[src/rtl/baud_pkg.sv]
// Shared constants, tick bundle type and the phase-width helper for the baud tick generator.
package baud_pkg;

  localparam int BAUD_DEFAULT_DIV = 651;
  localparam int BAUD_OVERSAMPLE  = 16;
  localparam int MIN_DIV          = 2;

  // The three registered tick pulses travel together as one bundle.
  typedef struct packed {
    logic os;
    logic mid;
    logic bnd;
  } tick_t;

  // Number of bits needed to count 0..value-1.
  function automatic int clog2(input int value);
    int r;
    int v;
    r = 0;
    v = value - 1;
    while (v > 0) begin
      r++;
      v = v >> 1;
    end
    return r;
  endfunction

endpackage

[src/rtl/baud_tick_generator_if.sv]
// Control/status bundle between a UART bit engine (master) and the baud tick generator (slave).
interface baud_tick_generator_if #(
  parameter int DIV_WIDTH  = 16,
  parameter int FRAC_WIDTH = 4
);
  logic                  en;
  logic                  resync;
  logic                  div_wr;
  logic [DIV_WIDTH-1:0]  div_data;
  logic [FRAC_WIDTH-1:0] div_frac;
  logic                  div_busy;
  logic                  cfg_err;
  logic                  os_tick;
  logic                  mid_tick;
  logic                  bit_tick;

  modport master (
    output en, resync, div_wr, div_data, div_frac,
    input  div_busy, cfg_err, os_tick, mid_tick, bit_tick
  );

  modport slave (
    input  en, resync, div_wr, div_data, div_frac,
    output div_busy, cfg_err, os_tick, mid_tick, bit_tick
  );
endinterface

[src/rtl/baud_frac_accum.sv]
// Fractional divisor accumulator: flags oversample periods that must last one extra cycle.
// Only instantiated when BAUD_FRAC_EN is defined.
module baud_frac_accum #(
  parameter int FRAC_WIDTH = 4
)(
  input  logic                  clk_in,
  input  logic                  rst_n,
  input  logic                  i_clr,
  input  logic                  i_step,
  input  logic [FRAC_WIDTH-1:0] i_frac,
  output logic                  o_extend
);

  logic [FRAC_WIDTH-1:0] r_acc;
  logic [FRAC_WIDTH:0]   w_sum;

  // The carry of this period's addition stretches the period currently running.
  assign w_sum    = {1'b0, r_acc} + {1'b0, i_frac};
  assign o_extend = w_sum[FRAC_WIDTH];

  // Advance once per completed oversample period; a bit-phase restart clears the residue.
  always_ff @(posedge clk_in or negedge rst_n) begin
    if (!rst_n) begin
      r_acc <= '0;
    end else if (i_clr) begin
      r_acc <= '0;
    end else if (i_step) begin
      r_acc <= w_sum[FRAC_WIDTH-1:0];
    end
  end

endmodule

[src/rtl/baud_tick_generator.sv]
// Programmable baud tick source: oversample, mid-bit and bit-boundary ticks for uart_rx/uart_tx.
// Optional feature macro: BAUD_FRAC_EN adds a fractional divisor (div_frac) via baud_frac_accum;
// without it div_frac is ignored and all periods are whole multiples of the integer divisor.
module baud_tick_generator
  import baud_pkg::*;
#(
  parameter int DIV_WIDTH   = 16,
  parameter int OVERSAMPLE  = BAUD_OVERSAMPLE,
  parameter int DEFAULT_DIV = BAUD_DEFAULT_DIV,
  parameter int FRAC_WIDTH  = 4
)(
  input  logic                  clk_in,
  input  logic                  rst_n,
  baud_tick_generator_if.slave  bus
);

  localparam int                PH_W    = clog2(OVERSAMPLE);
  localparam logic [PH_W-1:0]   PH_MID  = PH_W'(OVERSAMPLE / 2 - 1);
  localparam logic [PH_W-1:0]   PH_LAST = PH_W'(OVERSAMPLE - 1);
  localparam logic [DIV_WIDTH-1:0] DIV_RST = DIV_WIDTH'(DEFAULT_DIV);
  localparam logic [DIV_WIDTH-1:0] DIV_MIN = DIV_WIDTH'(MIN_DIV);

  // Divisors below the minimum cannot produce distinct ticks; they are raised to the minimum.
  function automatic logic [DIV_WIDTH-1:0] clamp_div(input logic [DIV_WIDTH-1:0] val);
    return (val < DIV_MIN) ? DIV_MIN : val;
  endfunction

  logic [DIV_WIDTH-1:0] r_div_q;
  logic [DIV_WIDTH-1:0] r_div_pend;
  logic [DIV_WIDTH-1:0] r_cnt;
  logic [PH_W-1:0]      r_phase;
  logic                 r_busy;
  logic                 r_cfg_err;
  tick_t                r_ticks;

  logic [DIV_WIDTH:0]   w_term;
  logic                 w_extend;
  logic                 w_wrap;
  logic                 w_tick;
  logic                 w_bit_wrap;
  logic                 w_apply;

`ifdef BAUD_FRAC_EN
  logic [FRAC_WIDTH-1:0] r_frac_q;
  logic [FRAC_WIDTH-1:0] r_frac_pend;

  baud_frac_accum #(
    .FRAC_WIDTH (FRAC_WIDTH)
  ) u_frac_accum (
    .clk_in   (clk_in),
    .rst_n    (rst_n),
    .i_clr    (bus.resync),
    .i_step   (w_tick),
    .i_frac   (r_frac_q),
    .o_extend (w_extend)
  );
`else
  logic [FRAC_WIDTH-1:0] w_unused_frac;

  assign w_unused_frac = bus.div_frac;
  assign w_extend      = 1'b0;
`endif

  // Terminal count is div_q-1 (plus one on a stretched fractional period). The compare is
  // ">=" because a divisor applied while paused may be shorter than the count already reached;
  // such a period then ends on the next enabled cycle.
  assign w_term     = {1'b0, r_div_q} - (DIV_WIDTH + 1)'(1) + {{DIV_WIDTH{1'b0}}, w_extend};
  assign w_wrap     = bus.en & ({1'b0, r_cnt} >= w_term);
  assign w_tick     = w_wrap & ~bus.resync;
  assign w_bit_wrap = w_tick & (r_phase == PH_LAST);
  assign w_apply    = r_busy & (w_bit_wrap | bus.resync | ~bus.en);

  // Oversample counter and bit phase; resync wins over counting and discards a coincident wrap.
  always_ff @(posedge clk_in or negedge rst_n) begin
    if (!rst_n) begin
      r_cnt   <= '0;
      r_phase <= '0;
    end else if (bus.resync) begin
      r_cnt   <= '0;
      r_phase <= '0;
    end else if (w_wrap) begin
      r_cnt   <= '0;
      r_phase <= r_phase + PH_W'(1);
    end else if (bus.en) begin
      r_cnt   <= r_cnt + DIV_WIDTH'(1);
    end
  end

  // Tick pulses are registered one cycle after the wrap that produces them.
  always_ff @(posedge clk_in or negedge rst_n) begin
    if (!rst_n) begin
      r_ticks <= '0;
    end else begin
      r_ticks.os  <= w_tick;
      r_ticks.mid <= w_tick & (r_phase == PH_MID);
      r_ticks.bnd <= w_bit_wrap;
    end
  end

  // Divisor reload: a write parks in the pending register and takes effect only at a point
  // where changing the period cannot split a bit (boundary, resync, or while stopped).
  always_ff @(posedge clk_in or negedge rst_n) begin
    if (!rst_n) begin
      r_div_q     <= DIV_RST;
      r_div_pend  <= DIV_RST;
      r_busy      <= 1'b0;
      r_cfg_err   <= 1'b0;
`ifdef BAUD_FRAC_EN
      r_frac_q    <= '0;
      r_frac_pend <= '0;
`endif
    end else begin
      if (w_apply) begin
        r_div_q  <= r_div_pend;
`ifdef BAUD_FRAC_EN
        r_frac_q <= r_frac_pend;
`endif
      end
      if (bus.div_wr) begin
        r_div_pend  <= clamp_div(bus.div_data);
`ifdef BAUD_FRAC_EN
        r_frac_pend <= bus.div_frac;
`endif
        r_busy      <= 1'b1;
        if (bus.div_data < DIV_MIN) begin
          r_cfg_err <= 1'b1;
        end
      end else if (w_apply) begin
        r_busy <= 1'b0;
      end
    end
  end

  assign bus.os_tick  = r_ticks.os;
  assign bus.mid_tick = r_ticks.mid;
  assign bus.bit_tick = r_ticks.bnd;
  assign bus.div_busy = r_busy;
  assign bus.cfg_err  = r_cfg_err;

endmodule

[src/flat_wrapper.sv]
// flat-port wrapper written by rule: the top's interface ports become plain ports
module baud_tick_generator_flat import baud_pkg::*;
#(
  parameter int DIV_WIDTH   = 16,
  parameter int OVERSAMPLE  = BAUD_OVERSAMPLE,
  parameter int DEFAULT_DIV = BAUD_DEFAULT_DIV,
  parameter int FRAC_WIDTH  = 4
)
  (clk_in, rst_n, bus_en, bus_resync, bus_div_wr, bus_div_data, bus_div_frac, bus_div_busy, bus_cfg_err, bus_os_tick, bus_mid_tick, bus_bit_tick);
  baud_tick_generator_if #(.DIV_WIDTH(DIV_WIDTH), .FRAC_WIDTH(FRAC_WIDTH)) bus_i ();
  input  logic clk_in;
  input  logic rst_n;
  input wire logic [$bits(bus_i.en)-1:0] bus_en;
  input wire logic [$bits(bus_i.resync)-1:0] bus_resync;
  input wire logic [$bits(bus_i.div_wr)-1:0] bus_div_wr;
  input wire logic [$bits(bus_i.div_data)-1:0] bus_div_data;
  input wire logic [$bits(bus_i.div_frac)-1:0] bus_div_frac;
  output wire logic [$bits(bus_i.div_busy)-1:0] bus_div_busy;
  output wire logic [$bits(bus_i.cfg_err)-1:0] bus_cfg_err;
  output wire logic [$bits(bus_i.os_tick)-1:0] bus_os_tick;
  output wire logic [$bits(bus_i.mid_tick)-1:0] bus_mid_tick;
  output wire logic [$bits(bus_i.bit_tick)-1:0] bus_bit_tick;
  assign bus_i.en = bus_en;
  assign bus_i.resync = bus_resync;
  assign bus_i.div_wr = bus_div_wr;
  assign bus_i.div_data = bus_div_data;
  assign bus_i.div_frac = bus_div_frac;
  assign bus_div_busy = bus_i.div_busy;
  assign bus_cfg_err = bus_i.cfg_err;
  assign bus_os_tick = bus_i.os_tick;
  assign bus_mid_tick = bus_i.mid_tick;
  assign bus_bit_tick = bus_i.bit_tick;
  baud_tick_generator #(.DIV_WIDTH(DIV_WIDTH), .OVERSAMPLE(OVERSAMPLE), .DEFAULT_DIV(DEFAULT_DIV), .FRAC_WIDTH(FRAC_WIDTH)) u_core (.clk_in(clk_in), .rst_n(rst_n), .bus(bus_i));
endmodule
[config.mk]
export PLATFORM = ihp-sg13g2
export DESIGN_NAME = baud_tick_generator_flat
export DESIGN_NICKNAME = d
export VERILOG_FILES = /design/src/rtl/baud_pkg.sv /design/src/rtl/baud_tick_generator_if.sv /design/src/rtl/baud_frac_accum.sv /design/src/rtl/baud_tick_generator.sv /design/src/flat_wrapper.sv
export SDC_FILE = /design/constraint.sdc
export NUM_CORES = 1
export LEC_CHECK = 0
export ABC_AREA = 1
export BUFFER_PORTS_ARGS = -buffer_cell sg13g2_buf_2
export CAP_MARGIN = 20
export CORE_UTILIZATION = 33
export DETAILED_ROUTE_END_ITERATION = 16
export HOLD_SLACK_MARGIN = 0.12
export PLACE_DENSITY = 0.57
export REMOVE_ABC_BUFFERS = 1
export SYNTH_ARGS = -nofsm -noshare
export SYNTH_HDL_FRONTEND = slang
export SYNTH_SLANG_ARGS = --single-unit
export TNS_END_PERCENT = 5
[constraint.sdc]
create_clock -name clk_in -period 2.99 [get_ports clk_in]
set_input_delay 0.1495 -clock clk_in [delete_from_list [all_inputs] [get_ports clk_in]]
set_output_delay 0.1495 -clock clk_in [all_outputs]
set_load 0.1 [all_outputs]
[ihp-sg13g2_excerpts/config.mk]
# Some lines of ihp-sg13g2/config.mk
# The design's config.mk overrides what is set with ?=.
export DONT_USE_CELLS += \
sg13g2_lgcp_1 \
sg13g2_sighold \
sg13g2_slgcp_1 \
sg13g2_dfrbp_2
export IO_PLACER_V ?= Metal2
export IO_PLACER_H ?= Metal3
export CORE_MARGIN ?= 17.5
export PLACE_DENSITY ?= 0.65
export MIN_ROUTING_LAYER    ?= Metal2
export MAX_ROUTING_LAYER    ?= Metal5
[ihp-sg13g2_excerpts/tech.lef]
# Some lines of ihp-sg13g2/lef/sg13g2_tech.lef
LAYER Metal1
  TYPE ROUTING ;
  DIRECTION HORIZONTAL ;
  PITCH 0.42 ;
  WIDTH 0.16 ;
END Metal1
LAYER Metal2
  TYPE ROUTING ;
  DIRECTION VERTICAL ;
  PITCH 0.48 ;
  WIDTH 0.20 ;
END Metal2
LAYER Metal3
  TYPE ROUTING ;
  DIRECTION HORIZONTAL ;
  PITCH 0.42 ;
  WIDTH 0.20 ;
END Metal3
LAYER Metal4
  TYPE ROUTING ;
  DIRECTION VERTICAL ;
  PITCH 0.48 ;
  WIDTH 0.20 ;
END Metal4
LAYER Metal5
  TYPE ROUTING ;
  DIRECTION HORIZONTAL ;
  PITCH 0.42 ;
  WIDTH 0.20 ;
END Metal5
# Some lines of ihp-sg13g2/lef/sg13g2_stdcell.lef
SITE CoreSite
  CLASS CORE ;
  SIZE 0.48 BY 3.78 ;
END CoreSite
[ihp-sg13g2_excerpts/setRC.tcl]
# Some lines of ihp-sg13g2/setRC.tcl
# Resistance in kohm and capacitance in pF, per um of wire. Final timing uses extracted values instead.
set_layer_rc -layer Metal2 -resistance 2.53519E-03 -capacitance 1.69121E-04
set_layer_rc -layer Metal3 -resistance 1.54329E-03 -capacitance 1.82832E-04
set_layer_rc -layer Metal4 -resistance 6.31424E-04 -capacitance 1.66454E-04
set_layer_rc -layer Metal5 -resistance 6.84051E-04 -capacitance 8.57431E-05
set_wire_rc -signal -resistance 2.07259E-03 -capacitance 1.73072E-04
set_wire_rc -clock -resistance 2.48603E-03 -capacitance 1.44812E-04
[ihp-sg13g2_excerpts/cells.lib]
/* Parts of the Liberty data used for synthesis and timing (excerpt, values as in the source). It
   holds, for a selection of cell families, the type with the most instances after synthesis of the
   first run. Some cells of the worst setup path after layout of the first run are included. Delay
   tables are given for some arcs of that path, cut to the rows and columns near its slews and
   loads. Where several tables fit an arc's edges, the slowest sets its delay; tables that set no
   delay on this path are left out. Everything else is left out. */
/* ihp-sg13g2/lib/sg13g2_stdcell_typ_1p20V_25C.lib */
library (sg13g2_stdcell_typ_1p20V_25C) {
  delay_model : table_lookup;
  capacitive_load_unit (1,pf);
  leakage_power_unit : "1pW";
  time_unit : "1ns";
  voltage_unit : "1V";
  input_threshold_pct_fall : 50;
  input_threshold_pct_rise : 50;
  nom_temperature : 25;
  nom_voltage : 1.2;
  output_threshold_pct_fall : 50;
  output_threshold_pct_rise : 50;
  slew_lower_threshold_pct_fall : 20;
  slew_lower_threshold_pct_rise : 20;
  slew_upper_threshold_pct_fall : 80;
  slew_upper_threshold_pct_rise : 80;
  operating_conditions (sg13g2_stdcell_typ_1p20V_25C) {
    process : 1;
    temperature : 25;
    voltage : 1.2;
  }
  lu_table_template (TIMING_DELAY_7x7ds1) {
    variable_1 : input_net_transition;
    variable_2 : total_output_net_capacitance;
  }
  cell (sg13g2_a21oi_1) {
    area : 9.072;
    cell_leakage_power : 114.477;
    pin (Y) {
      direction : "output";
      function : "!((A1*A2)+B1)";
      timing () {
        related_pin : "B1";
        timing_sense : negative_unate;
        timing_type : combinational;
        when : "(A1 * !A2)";
        cell_fall (TIMING_DELAY_7x7ds1) {
          index_1 ("0.0186, 0.0966, 0.174");
          index_2 ("0.001, 0.0234");
          values ( \
            "0.0222611, 0.0743531", \
            "0.0440485, 0.120523", \
            "0.0556424, 0.155019" \
          );
        }
      }
    }
    pin (A1) {
      direction : "input";
      capacitance : 0.00301392;
    }
    pin (A2) {
      direction : "input";
      capacitance : 0.00304949;
    }
    pin (B1) {
      direction : "input";
      capacitance : 0.00287829;
    }
  }
  cell (sg13g2_dfrbpq_1) {
    area : 48.9888;
    cell_leakage_power : 510.516;
    pin (Q) {
      direction : "output";
      function : "IQ";
      timing () {
        related_pin : "CLK";
        timing_sense : non_unate;
        timing_type : rising_edge;
        cell_rise (TIMING_DELAY_7x7ds1) {
          index_1 ("0.0186, 0.0966, 0.174");
          index_2 ("0.0234, 0.039");
          values ( \
            "0.221556, 0.264872", \
            "0.259702, 0.303134", \
            "0.28525, 0.328671" \
          );
        }
      }
    }
    pin (CLK) {
      direction : "input";
      capacitance : 0.00276968;
    }
    pin (D) {
      direction : "input";
      capacitance : 0.00141962;
    }
    pin (RESET_B) {
      direction : "input";
      capacitance : 0.00508666;
    }
    ff (IQ,IQN) {
      clear : "RESET_B'";
      clocked_on : "CLK";
      next_state : "D";
    }
  }
  cell (sg13g2_inv_1) {
    area : 5.4432;
    cell_leakage_power : 63.0032;
    pin (Y) {
      direction : "output";
      function : "!(A)";
    }
    pin (A) {
      direction : "input";
      capacitance : 0.00286745;
    }
  }
  cell (sg13g2_nand2_1) {
    area : 7.2576;
    cell_leakage_power : 81.2456;
    pin (Y) {
      direction : "output";
      function : "!(A*B)";
    }
    pin (A) {
      direction : "input";
      capacitance : 0.00288593;
    }
    pin (B) {
      direction : "input";
      capacitance : 0.00297812;
    }
  }
  cell (sg13g2_nor2_1) {
    area : 7.2576;
    cell_leakage_power : 82.9235;
    pin (Y) {
      direction : "output";
      function : "!(A+B)";
      timing () {
        related_pin : "B";
        timing_sense : negative_unate;
        timing_type : combinational;
        cell_rise (TIMING_DELAY_7x7ds1) {
          index_1 ("0.0186, 0.0966");
          index_2 ("0.001, 0.0234, 0.039");
          values ( \
            "0.0354437, 0.167884, 0.257977", \
            "0.0583183, 0.203188, 0.293381" \
          );
        }
      }
    }
    pin (A) {
      direction : "input";
      capacitance : 0.00304068;
    }
    pin (B) {
      direction : "input";
      capacitance : 0.00291906;
    }
  }
  cell (sg13g2_or2_1) {
    area : 9.072;
    pin (X) {
      direction : "output";
      function : "(A+B)";
      timing () {
        related_pin : "B";
        timing_sense : positive_unate;
        timing_type : combinational;
        cell_fall (TIMING_DELAY_7x7ds1) {
          index_1 ("0.0186, 0.0966, 0.174");
          index_2 ("0.001, 0.0234, 0.039");
          values ( \
            "0.0860163, 0.150795, 0.186651", \
            "0.117977, 0.183621, 0.219802", \
            "0.140645, 0.207804, 0.244218" \
          );
        }
      }
    }
    pin (A) {
      direction : "input";
      capacitance : 0.00246875;
    }
    pin (B) {
      direction : "input";
      capacitance : 0.00229712;
    }
  }
}
# The excerpt's cells in the synthesized netlist of the first run
[synth_cell_usage] cell_type="nand2_1" n=60 area_um2=435.5
[synth_cell_usage] cell_type="dfrbpq_1" n=57 area_um2=2792.4
[synth_cell_usage] cell_type="nor2_1" n=38 area_um2=275.8
[synth_cell_usage] cell_type="inv_1" n=33 area_um2=179.6
[synth_cell_usage] cell_type="a21oi_1" n=12 area_um2=108.9
[synth_cell_usage] cell_type="or2_1" n=2 area_um2=18.1
[synth_cell_usage] cell_type="other types (18)" n=131 area_um2=1435.0
[synth_cell_usage] cell_type="all cells" n=333 area_um2=5245.3

# Slew, load and delay along the final worst setup path of the first run
# Loads are pin plus wire capacitance. Wire resistance can move a delay away from a plain table lookup.
[layout_launch] path_type="reg-to-reg" launch_clock_arrival_ns=0.3260
[layout_arcs] cell_type="dfrbpq_1" arc="CLK -> Q" edges="rise -> rise" input_wire_delay_ns=0.0000 in_slew_ns=0.0304 fanout=5 output_load_pF=0.0288 arc_delay_ns=0.2420
[layout_arcs] cell_type="nand2_2" arc="B -> Y" edges="rise -> fall" input_wire_delay_ns=0.0005 in_slew_ns=0.1224 fanout=3 output_load_pF=0.0119 arc_delay_ns=0.0901
[layout_arcs] cell_type="nor2_2" arc="B -> Y" edges="fall -> rise" input_wire_delay_ns=0.0001 in_slew_ns=0.0583 fanout=5 output_load_pF=0.0192 arc_delay_ns=0.1024
[layout_arcs] cell_type="nand3_1" arc="A -> Y" edges="rise -> fall" input_wire_delay_ns=0.0002 in_slew_ns=0.0986 fanout=2 output_load_pF=0.0096 arc_delay_ns=0.1269
[layout_arcs] cell_type="nor2_2" arc="B -> Y" edges="fall -> rise" input_wire_delay_ns=0.0001 in_slew_ns=0.1088 fanout=2 output_load_pF=0.0075 arc_delay_ns=0.0778
[layout_arcs] cell_type="nand3_1" arc="A -> Y" edges="rise -> fall" input_wire_delay_ns=0.0000 in_slew_ns=0.0622 fanout=2 output_load_pF=0.0126 arc_delay_ns=0.1320
[layout_arcs] cell_type="nor2_2" arc="B -> Y" edges="fall -> rise" input_wire_delay_ns=0.0001 in_slew_ns=0.1271 fanout=3 output_load_pF=0.0133 arc_delay_ns=0.1045
[layout_arcs] cell_type="nand3b_1" arc="B -> Y" edges="rise -> fall" input_wire_delay_ns=0.0001 in_slew_ns=0.0865 fanout=3 output_load_pF=0.0140 arc_delay_ns=0.1609
[layout_arcs] cell_type="or2_1" arc="B -> X" edges="fall -> fall" input_wire_delay_ns=0.0001 in_slew_ns=0.1401 fanout=2 output_load_pF=0.0126 arc_delay_ns=0.1650
[layout_arcs] cell_type="xnor2_1" arc="B -> Y" edges="fall -> fall" input_wire_delay_ns=0.0001 in_slew_ns=0.0569 fanout=2 output_load_pF=0.0102 arc_delay_ns=0.1254
[layout_arcs] cell_type="nor2_1" arc="B -> Y" edges="fall -> rise" input_wire_delay_ns=0.0001 in_slew_ns=0.0806 fanout=1 output_load_pF=0.0044 arc_delay_ns=0.0749
[layout_arcs] cell_type="a21oi_1" arc="B1 -> Y" edges="rise -> fall" input_wire_delay_ns=0.0000 in_slew_ns=0.0639 fanout=1 output_load_pF=0.0036 arc_delay_ns=0.0425
[layout_arcs] cell_type="nand2_1" arc="B -> Y" edges="fall -> rise" input_wire_delay_ns=0.0000 in_slew_ns=0.0469 fanout=1 output_load_pF=0.0045 arc_delay_ns=0.0466
[layout_arcs] cell_type="nand2_1" arc="A -> Y" edges="rise -> fall" input_wire_delay_ns=0.0000 in_slew_ns=0.0361 fanout=1 output_load_pF=0.0042 arc_delay_ns=0.0494
[layout_arcs] cell_type="nand2_1" arc="A -> Y" edges="fall -> rise" input_wire_delay_ns=0.0000 in_slew_ns=0.0405 fanout=1 output_load_pF=0.0065 arc_delay_ns=0.0457
[layout_arcs] cell_type="nand2_1" arc="A -> Y" edges="rise -> fall" input_wire_delay_ns=0.0001 in_slew_ns=0.0413 fanout=1 output_load_pF=0.0042 arc_delay_ns=0.0511
[layout_arcs] cell_type="nand2_1" arc="A -> Y" edges="fall -> rise" input_wire_delay_ns=0.0000 in_slew_ns=0.0391 fanout=2 output_load_pF=0.0078 arc_delay_ns=0.0493
[layout_arcs] cell_type="nand4_1" arc="A -> Y" edges="rise -> fall" input_wire_delay_ns=0.0001 in_slew_ns=0.0499 fanout=2 output_load_pF=0.0099 arc_delay_ns=0.1399
[layout_arcs] cell_type="nand2_2" arc="A -> Y" edges="fall -> rise" input_wire_delay_ns=0.0001 in_slew_ns=0.1416 fanout=6 output_load_pF=0.0347 arc_delay_ns=0.1203
[layout_arcs] cell_type="nand2_2" arc="A -> Y" edges="rise -> fall" input_wire_delay_ns=0.0010 in_slew_ns=0.1033 fanout=2 output_load_pF=0.0058 arc_delay_ns=0.0625
[layout_arcs] cell_type="buf_1" arc="A -> X" edges="fall -> fall" input_wire_delay_ns=0.0000 in_slew_ns=0.0440 fanout=8 output_load_pF=0.0549 arc_delay_ns=0.1890
[layout_arcs] cell_type="nand2_2" arc="A -> Y" edges="fall -> rise" input_wire_delay_ns=0.0006 in_slew_ns=0.1739 fanout=1 output_load_pF=0.0079 arc_delay_ns=0.0652
[layout_arcs] cell_type="nand2_2" arc="A -> Y" edges="rise -> fall" input_wire_delay_ns=0.0001 in_slew_ns=0.0523 fanout=1 output_load_pF=0.0022 arc_delay_ns=0.0397
[layout_path_end] arrival_ns=2.6326 required_ns=3.2033 setup_slack_ns=0.5707

==> out/qor.txt, run 1 <==
Worst path top cell family by delay = simple AND/OR/NAND/NOR gates
Sequential Power Share = 58.8%
Pwr Total = 1.94 mW
Reg-to-Reg End = u_core.r_div_q[11]
CP Capture Type = flip-flop
Peak Freq = 0.413 GHz
CP startpoint = u_core.r_div_q[1]
share of cells above drive strength 1 = 17.3%
die height = 161 um
CP Cell Sequence = nand2_2 > nor2_2 > nand3_1 > nor2_2 > nand3_1 > nor2_2 > nand3b_1 > or2_1 > xnor2_1 > nor2_1 > a21oi_1 > nand2_1 > nand2_1 > nand2_1 > nand2_1 > nand2_1 > nand4_1 > nand2_2 > nand2_2 > buf_1 > nand2_2 > nand2_2
CP Data Required Time = 3200 ps
Overall Global Routing Usage = 4.47%
n_diodes = 0
DR iter-0 viols = 98
Slew @ Worst Pin = 234 ps
gr ovfl total = 0
Yosys reg bits = 57
global-route wire length before repair = 13400 um
worst min path class = input port to flip-flop
hold_ws = 190 ps
Mean Syn Cell Area = 15.8 sq um
Netlist cell types = 24
TritonCTS Buffers = 17
first-pass iteration count of the detailed router = 4
R2R depth = 22
Syn Inst Count = 333
worst setup path category = flip-flop to flip-flop
Final nets = 436
max-fanout violation count = 1
CTS Root Buffer Type = buf_4
# Taps = 0
endpoints failing hold = 0
CTS tree = done
clk sinks = 57
Setup Skew = 3.70 ps
Leak = 594 nW
fin worst setup slack = 571 ps
Slowest-stage cell, CP = dfrbpq_1
port bufs = 25
insertion delay to the later sink of the worst-skew pair = 330 ps
Buf+Inv Stages, Crit Path = 1
violated checks = max-fanout violations
die area = 25900 sq um
outcome = finished with violations
CP Launch Type = flip-flop
CP arrival = 2630 ps
Worst setup endpoint = u_core.r_div_q[11]
vias per cell = 5.33
switching part of the total = 17.7%
total setup buffers inserted after CTS = 0
initial antenna violation count = 0
crit-path max cell delay = 240 ps
Top FF cell, synth = dfrbpq_1
Final Max Tran Viols = 0
H-tree depth = 4
WL/cell = 18.5 um
hpwl dp = 5740 um
power density over the cells = 307 nW/um^2
Sw Pwr = 0.343 mW
DRT Wirelength = 7700 um
largest net degree at the start of global routing = 17
RSZ-0062 raised after global routing = false
power share of the clock group = 32.5%
placed insts = 370
post-route ant nets = 0
die width = 161 um
# setup viols final = 0
Syn Std Cell Area = 5250 sq um
Area Overhead vs Synth = 20.7%
CP Depth = 22
Fin Setup TNS = 0 ps
maxcap violations = 0
RR Startpoint = u_core.r_div_q[1]
Int Power = 1.60 mW
Max VDD drop = 5.09 mV
combinational share of power = 8.6%
crit path time final = 2420 ps
core area = 15200 sq um
FP Rows = 32
Slew headroom = 90.7%
Max clock buf depth = 2
period utilization = 80.9%
Placement Setup Slack = 536 ps
Ports = 30
routability cong. = 0.524
non-filler instance count after layout = 416
vias = 2217
drt drc = 0
Clk pin slew, worst setup/hold paths = 30 ps
Seq/Total Area, Yosys = 53.2%
R2R setup slack = 570 ps
worst-path fanout max = 8
YS warnings = 1
initial core utilization = 34.5%
vias in the first global route = 2375
## synth_stat cells (all sizes together) (6+ instances only)
cell / instances / share of area (%)
a21oi: 12 / 2.1
buf: 7 / 1.3
dfrbpq: 57 / 53
inv: 33 / 3.4
mux2: 11 / 3.8
nand2: 85 / 13
nand2b: 6 / 1.0
nand3: 28 / 4.8
nor2: 43 / 6.3
nor3: 16 / 2.8
o21ai: 8 / 1.4
xnor2: 7 / 1.9
## layout by cell type (no fill, tap or decap), drive strengths merged
cell,n
nand2,85
buf,61
dfrbpq,57
nor2,43
inv,40
nand3,28
dlygate4sd3,22
nor3,16
a21oi,12
mux2,11
o21ai,8
xnor2,7
nand2b,6
a22oi,4
nor4,4
xor2,3
nor2b,2
nand4,2
nand3b,2
or2,2
and4,1
## cell type report
type | count | area [sq um]
Fill cell | 928 | 8880
Sequential cell | 57 | 2790
Inverter | 33 | 180
Multi-Input combinational cell | 236 | 2200
Clock buffer | 17 | 392
Timing Repair Buffer | 66 | 724
Clock inverter | 7 | 38.1
## how the worst min path moves through the flow
stage                     slack [ps]               from  cells past startpoint                   end
after floorplan                  210         bus_resync                      1   u_core.bus.mid_tick
after CTS                        170         bus_div_wr                      3  u_core.r_div_pend[7]
after detailed placement         250  u_core.r_phase[3]                      1   u_core.bus.mid_tick
after global placement           250  u_core.r_phase[3]                      1   u_core.bus.mid_tick
final                            190         bus_div_wr                      3  u_core.r_div_pend[7]
after global routing             190         bus_div_wr                      3  u_core.r_div_pend[7]
## metrics by stage
step | area (sq um) | util [%]
finish | 6330 | 41.6
global route | 6330 | 41.6
CTS | 6330 | 41.6
detailed placement | 5540 | 36.4
global placement | 5540 | 36.4
floorplan | 5170 | -
## logic make-up after synthesis
logic type      after synthesis  share of synthesized area (%)
compound gates               24                           4.29
xor+xnor                     10                           2.77
buf+inv                      40                           4.77
flops                        57                           53.2
mux                          11                           3.81
simple gates                191                           31.1
## per-layer routing
layer | track usage (%) | vias up | wire length, um | share of wire [%]
Metal5 | 0 | - | 0 | 0
Metal4 | 0 | 0 | 29 | 0.38
Metal3 | 7.61 | 8 | 3640 | 47
Metal2 | 10.6 | 928 | 4030 | 52
Metal1 | - | 1281 | - | -
## worst min-delay path: cells and delay by family
kind                   cells  cell delay [ps]
buffers and inverters      2              240
AOI/OAI and AO/OA          1               90
## power groups by stage
stage / combinational (mW) / clock (mW) / sequential, mW
after floorplan: 0.101 / 0 / 1.15
final: 0.167 / 0.632 / 1.14
after detailed placement: 0.149 / 0 / 1.15
after global placement: 0.146 / 0 / 1.15
after CTS: 0.169 / 0.644 / 1.14
after global routing: 0.189 / 0.685 / 1.15
## registers in the layout, indices dropped and copies added (netlist names)
register / cells
u_core.r_div_pend: 16
u_core.r_div_q: 16
u_core.r_phase: 4
u_core.bus.os_tick: 1
u_core.bus.cfg_err: 1
u_core.bus.div_busy: 1
u_core.bus.mid_tick: 1
u_core.r_cnt: 16
u_core.bus.bit_tick: 1
## timing repair
action | 4_1_cts | 5_1_grt
hold endpoints to repair | 28 | 0
hold buffers | 22 | 0
gates resized for setup | 0 | 0
(Power assumes the default switching activity.)
==> inputs of run 2 (changes only) <==
--- a/config.mk
+++ b/config.mk
@@ -5,13 +5,13 @@
 export SDC_FILE = /design/constraint.sdc
 export NUM_CORES = 1
 export LEC_CHECK = 0
-export ABC_AREA = 1
+export ABC_AREA = 0
 export BUFFER_PORTS_ARGS = -buffer_cell sg13g2_buf_2
 export CAP_MARGIN = 20
 export CORE_UTILIZATION = 33
 export DETAILED_ROUTE_END_ITERATION = 16
 export HOLD_SLACK_MARGIN = 0.12
-export PLACE_DENSITY = 0.57
+export PLACE_DENSITY = 0.59
 export REMOVE_ABC_BUFFERS = 1
 export SYNTH_ARGS = -nofsm -noshare
 export SYNTH_HDL_FRONTEND = slang
==> constraint.sdc (replaced) <==
create_clock -name clk_in -period 2.2 [get_ports clk_in]
set_input_delay 0.11 -clock clk_in [delete_from_list [all_inputs] [get_ports clk_in]]
set_output_delay 0.11 -clock clk_in [all_outputs]
set_load 0.1 [all_outputs]
==> run 2 against run 1 <==
Against the previous run:
- the run still ends with max-fanout violations unresolved
- register-to-register slack worse by 450 ps
- die area up 9.6%
- critical path depth down 9
- non-clock buffer count up 26
- clock skew down 0.51 ps
- area after synthesis up 12%
- maximum frequency up 16%
- core utilization up 0.34 points
- combinational power up 93%
- total power up 41%
- critical endpoint is now u_core.r_div_q[4]
==> out/qor.txt, run 2 <==
Final nets = 464 (was 436)
Leak = 666 nW (was 594 nW)
Slowest-stage cell, CP = dfrbpq_1 (unchanged)
initial antenna violation count = 0 (unchanged)
die width = 169 um (was 161 um)
CTS tree = done (unchanged)
Fillers = 1025 (was 928)
DR iter-0 viols = 123 (was 98)
hpwl dp = 7830 um (was 5740 um)
area taken by multi-input logic gates = 2820 sq um (was 2200 sq um)
Synth area leaders = dfrbpq_1 47%, mux2_1 8.3%, o21ai_1 3.9% (was dfrbpq_1 53%, nand2_1 8.3%, nor2_1 5.3%)
vias in the first global route = 2818 (was 2375)
endpoints failing hold = 0 (unchanged)
largest net degree at the start of global routing = 17 (unchanged)
first-pass iteration count of the detailed router = 4 (unchanged)
worst min path class = input port to flip-flop (unchanged)
FF/Latch Area = 2790 sq um (about the same)
crit-path max cell delay = 260 ps (was 240 ps)
clk sinks = 57 (unchanged)
max-fanout violation count = 1 (unchanged)
most frequent cells in the layout = 56 x dfrbpq_1, 31 x buf_2, 30 x buf_1 (was 60 x nand2_1, 57 x dfrbpq_1, 40 x inv_1)
R2R setup slack = 120 ps (was 570 ps)
die area = 28400 sq um (was 25900 sq um)
power density over the cells = 381 nW/um^2 (was 307 nW/um^2)
CP Cell Sequence = inv_2 > nor4_2 > buf_2 > and4_2 > a221oi_1 > buf_2 > a221oi_1 > buf_1 > nand3_1 > nand3_1 > buf_8 > buf_1 > mux2_1 (was nand2_2 > nor2_2 > nand3_1 > nor2_2 > nand3_1 > nor2_2 > nand3b_1 > or2_1 > xnor2_1 > nor2_1 > a21oi_1 > nand2_1 > nand2_1 > nand2_1 > nand2_1 > nand2_1 > nand4_1 > nand2_2 > nand2_2 > buf_1 > nand2_2 > nand2_2)
Peak Freq = 0.481 GHz (was 0.413 GHz)
worst-path fanout max = 7 (was 8)
Seq/Total Area, Yosys = 47.4% (was 53.2%)
Mean Syn Cell Area = 17.3 sq um (was 15.8 sq um)
most frequent cell after synthesis = dfrbpq_1 (was nand2_1)
CP Capture Type = flip-flop (unchanged)
fin worst setup slack = 122 ps (was 571 ps)
die height = 169 um (was 161 um)
Yosys reg bits = 57 (unchanged)
violated checks = max-fanout violations (unchanged)
CTS Root Buffer Type = buf_4 (unchanged)
DRT Wirelength = 10700 um (was 7700 um)
Slew @ Worst Pin = 267 ps (was 234 ps)
Clk pin slew, worst setup/hold paths = 30 ps (about the same)
# Taps = 0 (unchanged)
post-route ant nets = 0 (unchanged)
Metal3 wire length = 4670 um (was 3640 um)
outcome = finished with violations (unchanged)
CP Data Required Time = 2420 ps (was 3200 ps)
Syn Inst Count = 341 (was 333)
n_diodes = 0 (unchanged)
vias per cell = 6.17 (was 5.33)
YS warnings = 1 (unchanged)
Netlist cell types = 37 (was 24)
insertion delay to the later sink of the worst-skew pair = 330 ps (about the same)
Ports = 30 (unchanged)
worst setup path category = flip-flop to flip-flop (unchanged)
Yosys top cell by area = dfrbpq_1 (unchanged)
initial core utilization = 34.5% (about the same)
CP arrival = 2300 ps (was 2630 ps)
post-synth top area share = 47.4% (was 53.2%)
Metal2 WL = 5690 um (was 4030 um)
drt drc = 0 (unchanged)
fin util = 41.9% (was 41.6%)
Fin Setup TNS = 0 ps (unchanged)
Max clock buf depth = 2 (unchanged)
Metal4 wire length = 323 um (was 29 um)
Placement Setup Slack = 27.2 ps (was 536 ps)
H-tree depth = 4 (unchanged)
biggest regs = u_core.r_cnt: 16 flops, u_core.r_div_pend: 16 flops, u_core.r_div_q: 16 flops (unchanged)
vias = 2738 (was 2217)
hold_ws = 206 ps (was 190 ps)
share of cells above drive strength 1 = 17.6% (was 17.3%)
commonest non-fill, non-tap cell in the layout = dfrbpq_1 (was nand2_1)
routability cong. = 0.504 (was 0.524)
Pwr Total = 2.73 mW (was 1.94 mW)
maxcap violations = 0 (unchanged)
Final Max Tran Viols = 0 (unchanged)
TritonCTS Buffers = 17 (unchanged)
Area Overhead vs Synth = 21.7% (was 20.7%)
global-route wire length before repair = 17300 um (was 13400 um)
Overall Global Routing Usage = 5.36% (was 4.47%)
core area = 17100 sq um (was 15200 sq um)
crit path time final = 2080 ps (was 2420 ps)
Slew headroom = 89.3% (was 90.7%)
port bufs = 25 (unchanged)
FP Rows = 34 (was 32)
CP Launch Type = flip-flop (unchanged)
Top FF cell, synth = dfrbpq_1 (unchanged)
Setup Skew = 3.19 ps (was 3.70 ps)
WL/cell = 24.1 um (was 18.5 um)
gr ovfl total = 0 (unchanged)
Syn Std Cell Area = 5890 sq um (was 5250 sq um)
# setup viols final = 0 (unchanged)
Max VDD drop = 6.07 mV (was 5.09 mV)
period utilization = 94.5% (was 80.9%)
Synth top cells by count = 57 x dfrbpq_1, 27 x mux2_1, 25 x o21ai_1 (was 60 x nand2_1, 57 x dfrbpq_1, 38 x nor2_1)
## run 2: cell count changes after synthesis, moves of 11 or more
cell and delta:
a221oi_1 +11, o21ai_1 +17, nor2_1 -16, nor3_1 -11
mux2_1 +16, inv_1 -15, nand3_1 -16, nand2_2 -24
nand2_1 -37
## run 2: layer usage
layer / vias up / global-route usage, % / part of all wire [%]
Metal1: 1457 / - / -
Metal2: 1223 / 13.5 / 53
Metal3: 58 / 8.47 / 44
Metal4: 0 / 0.0480 / 3.0
Metal5: - / 0 / 0
## run 2: cell families after synthesis
group / share of synthesized area, %
AND/OR/NAND/NOR: 23.1
XOR/XNOR: 4.93
multiplexers: 8.66
flip-flops: 47.4
AO/OA/AOI/OAI: 10.8
buffers and inverters: 5.11
## run 2: per-stage QoR
stage               std cells  instance area, sq um
floorplan                 328                  5690
global placement          387                  6210
detailed placement        387                  6210
CTS                       437                  7070
global route              444                  7170
finish                    444                  7170
## run 2: critical path: cells and delay by family (launching register included)
| family | cells | cell delay (ps) |
|---|---|---|
| compound gates | 2 | 280 |
| mux | 1 | 170 |
| simple gates | 4 | 530 |
| buf+inv | 6 | 710 |
| flops | 1 | 260 |
## run 2: final cells by class
type	instances	area share (%)
sequential	57	39.0
multi-input combinational	252	39.4
inverter	19	1.47
clock buffer	17	5.47
clock inverter	7	0.532
timing repair buffer	92	14.2
## run 2: what timing repair did
| item | 4_1_cts | 5_1_grt |
|---|---|---|
| hold buffers | 26 | 0 |
| setup endpoints to repair | 2 | 33 |
| gates resized for setup | 1 | 8 |
| setup buffers | 0 | 7 |
| pin swaps | 0 | 4 |
| hold endpoints to repair | 29 | 0 |
## run 2: final timing paths
path                                           start                    end  cells past startpoint
worst min-delay path                      bus_div_wr   u_core.r_div_pend[1]                      5
worst max-delay path               u_core.r_div_q[3]      u_core.r_div_q[4]                     13
worst max register to register     u_core.r_div_q[3]      u_core.r_div_q[4]                     13
worst min register to register  u_core.r_div_pend[9]   u_core.r_div_pend[9]                      2
min in group asynchronous                      rst_n    u_core.bus.bit_tick                      2
max in group asynchronous                      rst_n  u_core.r_div_pend[10]                      4
## run 2: where the power goes
| group | switching, mW | internal [mW] |
|---|---|---|
| sequential | 0.0518 | 1.49 |
| clock | 0.309 | 0.556 |
| combinational | 0.155 | 0.168 |
| total | 0.515 | 2.22 |
==> inputs of run 3 (changes only) <==
--- a/config.mk
+++ b/config.mk
@@ -11,7 +11,7 @@
 export CORE_UTILIZATION = 33
 export DETAILED_ROUTE_END_ITERATION = 16
 export HOLD_SLACK_MARGIN = 0.12
-export PLACE_DENSITY = 0.59
+export PLACE_DENSITY = 0.57
 export REMOVE_ABC_BUFFERS = 1
 export SYNTH_ARGS = -nofsm -noshare
 export SYNTH_HDL_FRONTEND = slang
==> constraint.sdc (replaced) <==
create_clock -name clk_in -period 2.7 [get_ports clk_in]
set_input_delay 0.135 -clock clk_in [delete_from_list [all_inputs] [get_ports clk_in]]
set_output_delay 0.135 -clock clk_in [all_outputs]
set_load 0.1 [all_outputs]
==> run 3 against run 2 <==
Against the previous run:
- the flow still finishes with violations (max-fanout violations)
- core utilization is 1.4 points lower
- routed wire length is 7.2% lower
- worst hold slack better by 30 ps
- total power is 19% lower
- register-to-register slack better by 160 ps
- cell count is 4.3% lower
- critical path depth is 2 lower
- maximum frequency is 14% lower
- largest cell class unchanged
- non-clock buffer count is 19 lower
- clock power is 18% lower
- sequential power is 18% lower
==> out/qor.txt, run 3 (synthesis results as in run 2) <==
power density over the cells = 318 nW/um^2 (was 381 nW/um^2)
CP arrival = 2630 ps (was 2300 ps)
maxcap violations = 0 (unchanged)
Clk pin slew, worst setup/hold paths = 30 ps (about the same)
fin worst setup slack = 283 ps (was 122 ps)
worst min path class = input port to flip-flop (unchanged)
die height = 169 um (unchanged)
vias per cell = 6.15 (was 6.17)
commonest non-fill, non-tap cell in the layout = dfrbpq_1 (unchanged)
die width = 169 um (unchanged)
max-fanout violation count = 1 (unchanged)
switching part of the total = 18.7% (was 18.9%)
crit-path max cell delay = 340 ps (was 260 ps)
vias = 2614 (was 2738)
RSZ-0062 raised after global routing = false
FP Rows = 34 (unchanged)
power share of the clock group = 32.0% (was 31.7%)
initial antenna violation count = 0 (unchanged)
first-pass iteration count of the detailed router = 4 (unchanged)
biggest regs = u_core.r_cnt: 16 flops, u_core.r_div_pend: 16 flops, u_core.r_div_q: 16 flops (unchanged)
hpwl dp = 7480 um (was 7830 um)
CP Cell Sequence = nand3b_1 > buf_1 > or4_1 > nor4_1 > o21ai_1 > a221oi_1 > and2_1 > o21ai_1 > nand3_1 > buf_1 > mux2_1 (was inv_2 > nor4_2 > buf_2 > and4_2 > a221oi_1 > buf_2 > a221oi_1 > buf_1 > nand3_1 > nand3_1 > buf_8 > buf_1 > mux2_1)
die area = 28400 sq um (unchanged)
Leak = 676 nW (was 666 nW)
worst-path fanout max = 8 (was 7)
routability cong. = 0.492 (was 0.504)
Setup Skew = 6.32 ps (was 3.19 ps)
Max clock buf depth = 2 (unchanged)
clk sinks = 57 (unchanged)
DR iter-0 viols = 122 (was 123)
CP Launch Type = flip-flop (unchanged)
gr ovfl total = 0 (unchanged)
port bufs = 25 (unchanged)
outcome = finished with violations (unchanged)
endpoints failing hold = 0 (unchanged)
# setup viols final = 0 (unchanged)
# Taps = 0 (unchanged)
CTS Root Buffer Type = buf_4 (unchanged)
worst setup path category = flip-flop to flip-flop (unchanged)
largest net degree at the start of global routing = 17 (unchanged)
Overall Global Routing Usage = 5.05% (was 5.36%)
Worst path top cell family by delay = simple AND/OR/NAND/NOR gates (was buffers and inverters)
TritonCTS Buffers = 17 (unchanged)
Placement Setup Slack = 275 ps (was 27.2 ps)
FF/Latch Area = 2790 sq um (about the same)
CTS tree = done (unchanged)
Ports = 30 (unchanged)
vias in the first global route = 2763 (was 2818)
Area Overhead vs Synth = 17.6% (was 21.7%)
Sequential Power Share = 57.4% (was 56.5%)
insertion delay to the later sink of the worst-skew pair = 330 ps (about the same)
global-route wire length before repair = 16400 um (was 17300 um)
period utilization = 89.5% (was 94.5%)
combinational share of power = 10.5% (was 11.8%)
Final Max Tran Viols = 0 (unchanged)
CP Data Required Time = 2910 ps (was 2420 ps)
post-route ant nets = 0 (unchanged)
Final nets = 445 (was 464)
area taken by multi-input logic gates = 2800 sq um (was 2820 sq um)
n_diodes = 0 (unchanged)
Max VDD drop = 6.25 mV (was 6.07 mV)
most frequent cells in the layout = 57 x dfrbpq_1, 27 x mux2_1 (was 56 x dfrbpq_1, 31 x buf_2, 30 x buf_1)
drt drc = 0 (unchanged)
share of cells above drive strength 1 = 14.8% (was 17.6%)
Peak Freq = 0.414 GHz (was 0.481 GHz)
Metal2 WL = 5260 um (was 5690 um)
Sw Pwr = 0.412 mW (was 0.515 mW)
WL/cell = 23.3 um (was 24.1 um)
initial core utilization = 34.5% (unchanged)
Metal3 wire length = 4540 um (was 4670 um)
H-tree depth = 4 (unchanged)
Slowest-stage cell, CP = nor4_1 (was dfrbpq_1)
Fillers = 1048 (was 1025)
Fin Setup TNS = 0 ps (unchanged)
core area = 17100 sq um (unchanged)
DRT Wirelength = 9910 um (was 10700 um)
violated checks = max-fanout violations (unchanged)
CP Capture Type = flip-flop (unchanged)
Metal4 wire length = 114 um (was 323 um)
Slew headroom = 82.9% (was 89.3%)
Slew @ Worst Pin = 429 ps (was 267 ps)
Int Power = 1.79 mW (was 2.22 mW)
crit path time final = 2420 ps (was 2080 ps)
Buf+Inv Stages, Crit Path = 2 (was 6)
Post-CTS Resized = 0 (was 1)
## run 3: power groups by stage
stage	clock network [mW]	logic, mW	registers, mW
after floorplan	0	0.144	1.27
after global placement	0	0.202	1.28
after detailed placement	0	0.205	1.28
after CTS	0.719	0.231	1.27
after global routing	0.764	0.256	1.28
final	0.706	0.232	1.27
## run 3: area by class of cell
type                    instances  share of cell area (%)
multi-input cells             252                    40.4
flip-flops and latches         57                    40.3
repair buffers                 73                    11.6
clock buffers                  17                    5.66
inverters                      19                    1.52
clock inverters                 7                   0.550
## run 3: final timing paths
path	slack, ps	end	from	cells after the start
worst min register to register	300	u_core.r_div_pend[9]	u_core.r_div_pend[9]	2
min in group asynchronous	400	u_core.r_cnt[3]	rst_n	2
worst min-delay path	240	u_core.r_div_pend[1]	bus_div_wr	5
worst max register to register	280	u_core.r_div_q[6]	u_core.r_div_q[1]	11
max in group asynchronous	1630	u_core.r_div_pend[13]	rst_n	5
worst max-delay path	280	u_core.r_div_q[6]	u_core.r_div_q[1]	11
## run 3: repair_timing
item,4_1_cts,5_1_grt
setup buffers,0,0
hold endpoints to repair,28,0
hold buffers,25,0
## run 3: layer usage
layer	up-vias	share of wire, %	GRT usage (%)
Metal3	30	46	8.29
Metal4	0	1.2	0
Metal5	-	0	0
Metal2	1169	53	12.3
Metal1	1415	-	-
## run 3: metrics by stage
step                power (mW)  instances  utilization (%)  instance area (sq um)  hold WS (ps)
floorplan                 1.41        328                -                   5690           188
CTS                       2.22        425             40.5                   6930           214
global route              2.30        425             40.5                   6930           224
finish                    2.20        425             40.5                   6930           236
detailed placement        1.48        376             35.6                   6090           286
global placement          1.48        376             35.6                   6090           280
## run 3: worst reg2reg max path: stages, from the launching register on
cell	delay [ps]
dfrbpq_1	240
nand3b_1	170
buf_1	170
or4_1	300
nor4_1	340
o21ai_1	110
a221oi_1	210
and2_1	130
o21ai_1	60
nand3_1	140
buf_1	230
mux2_1	200
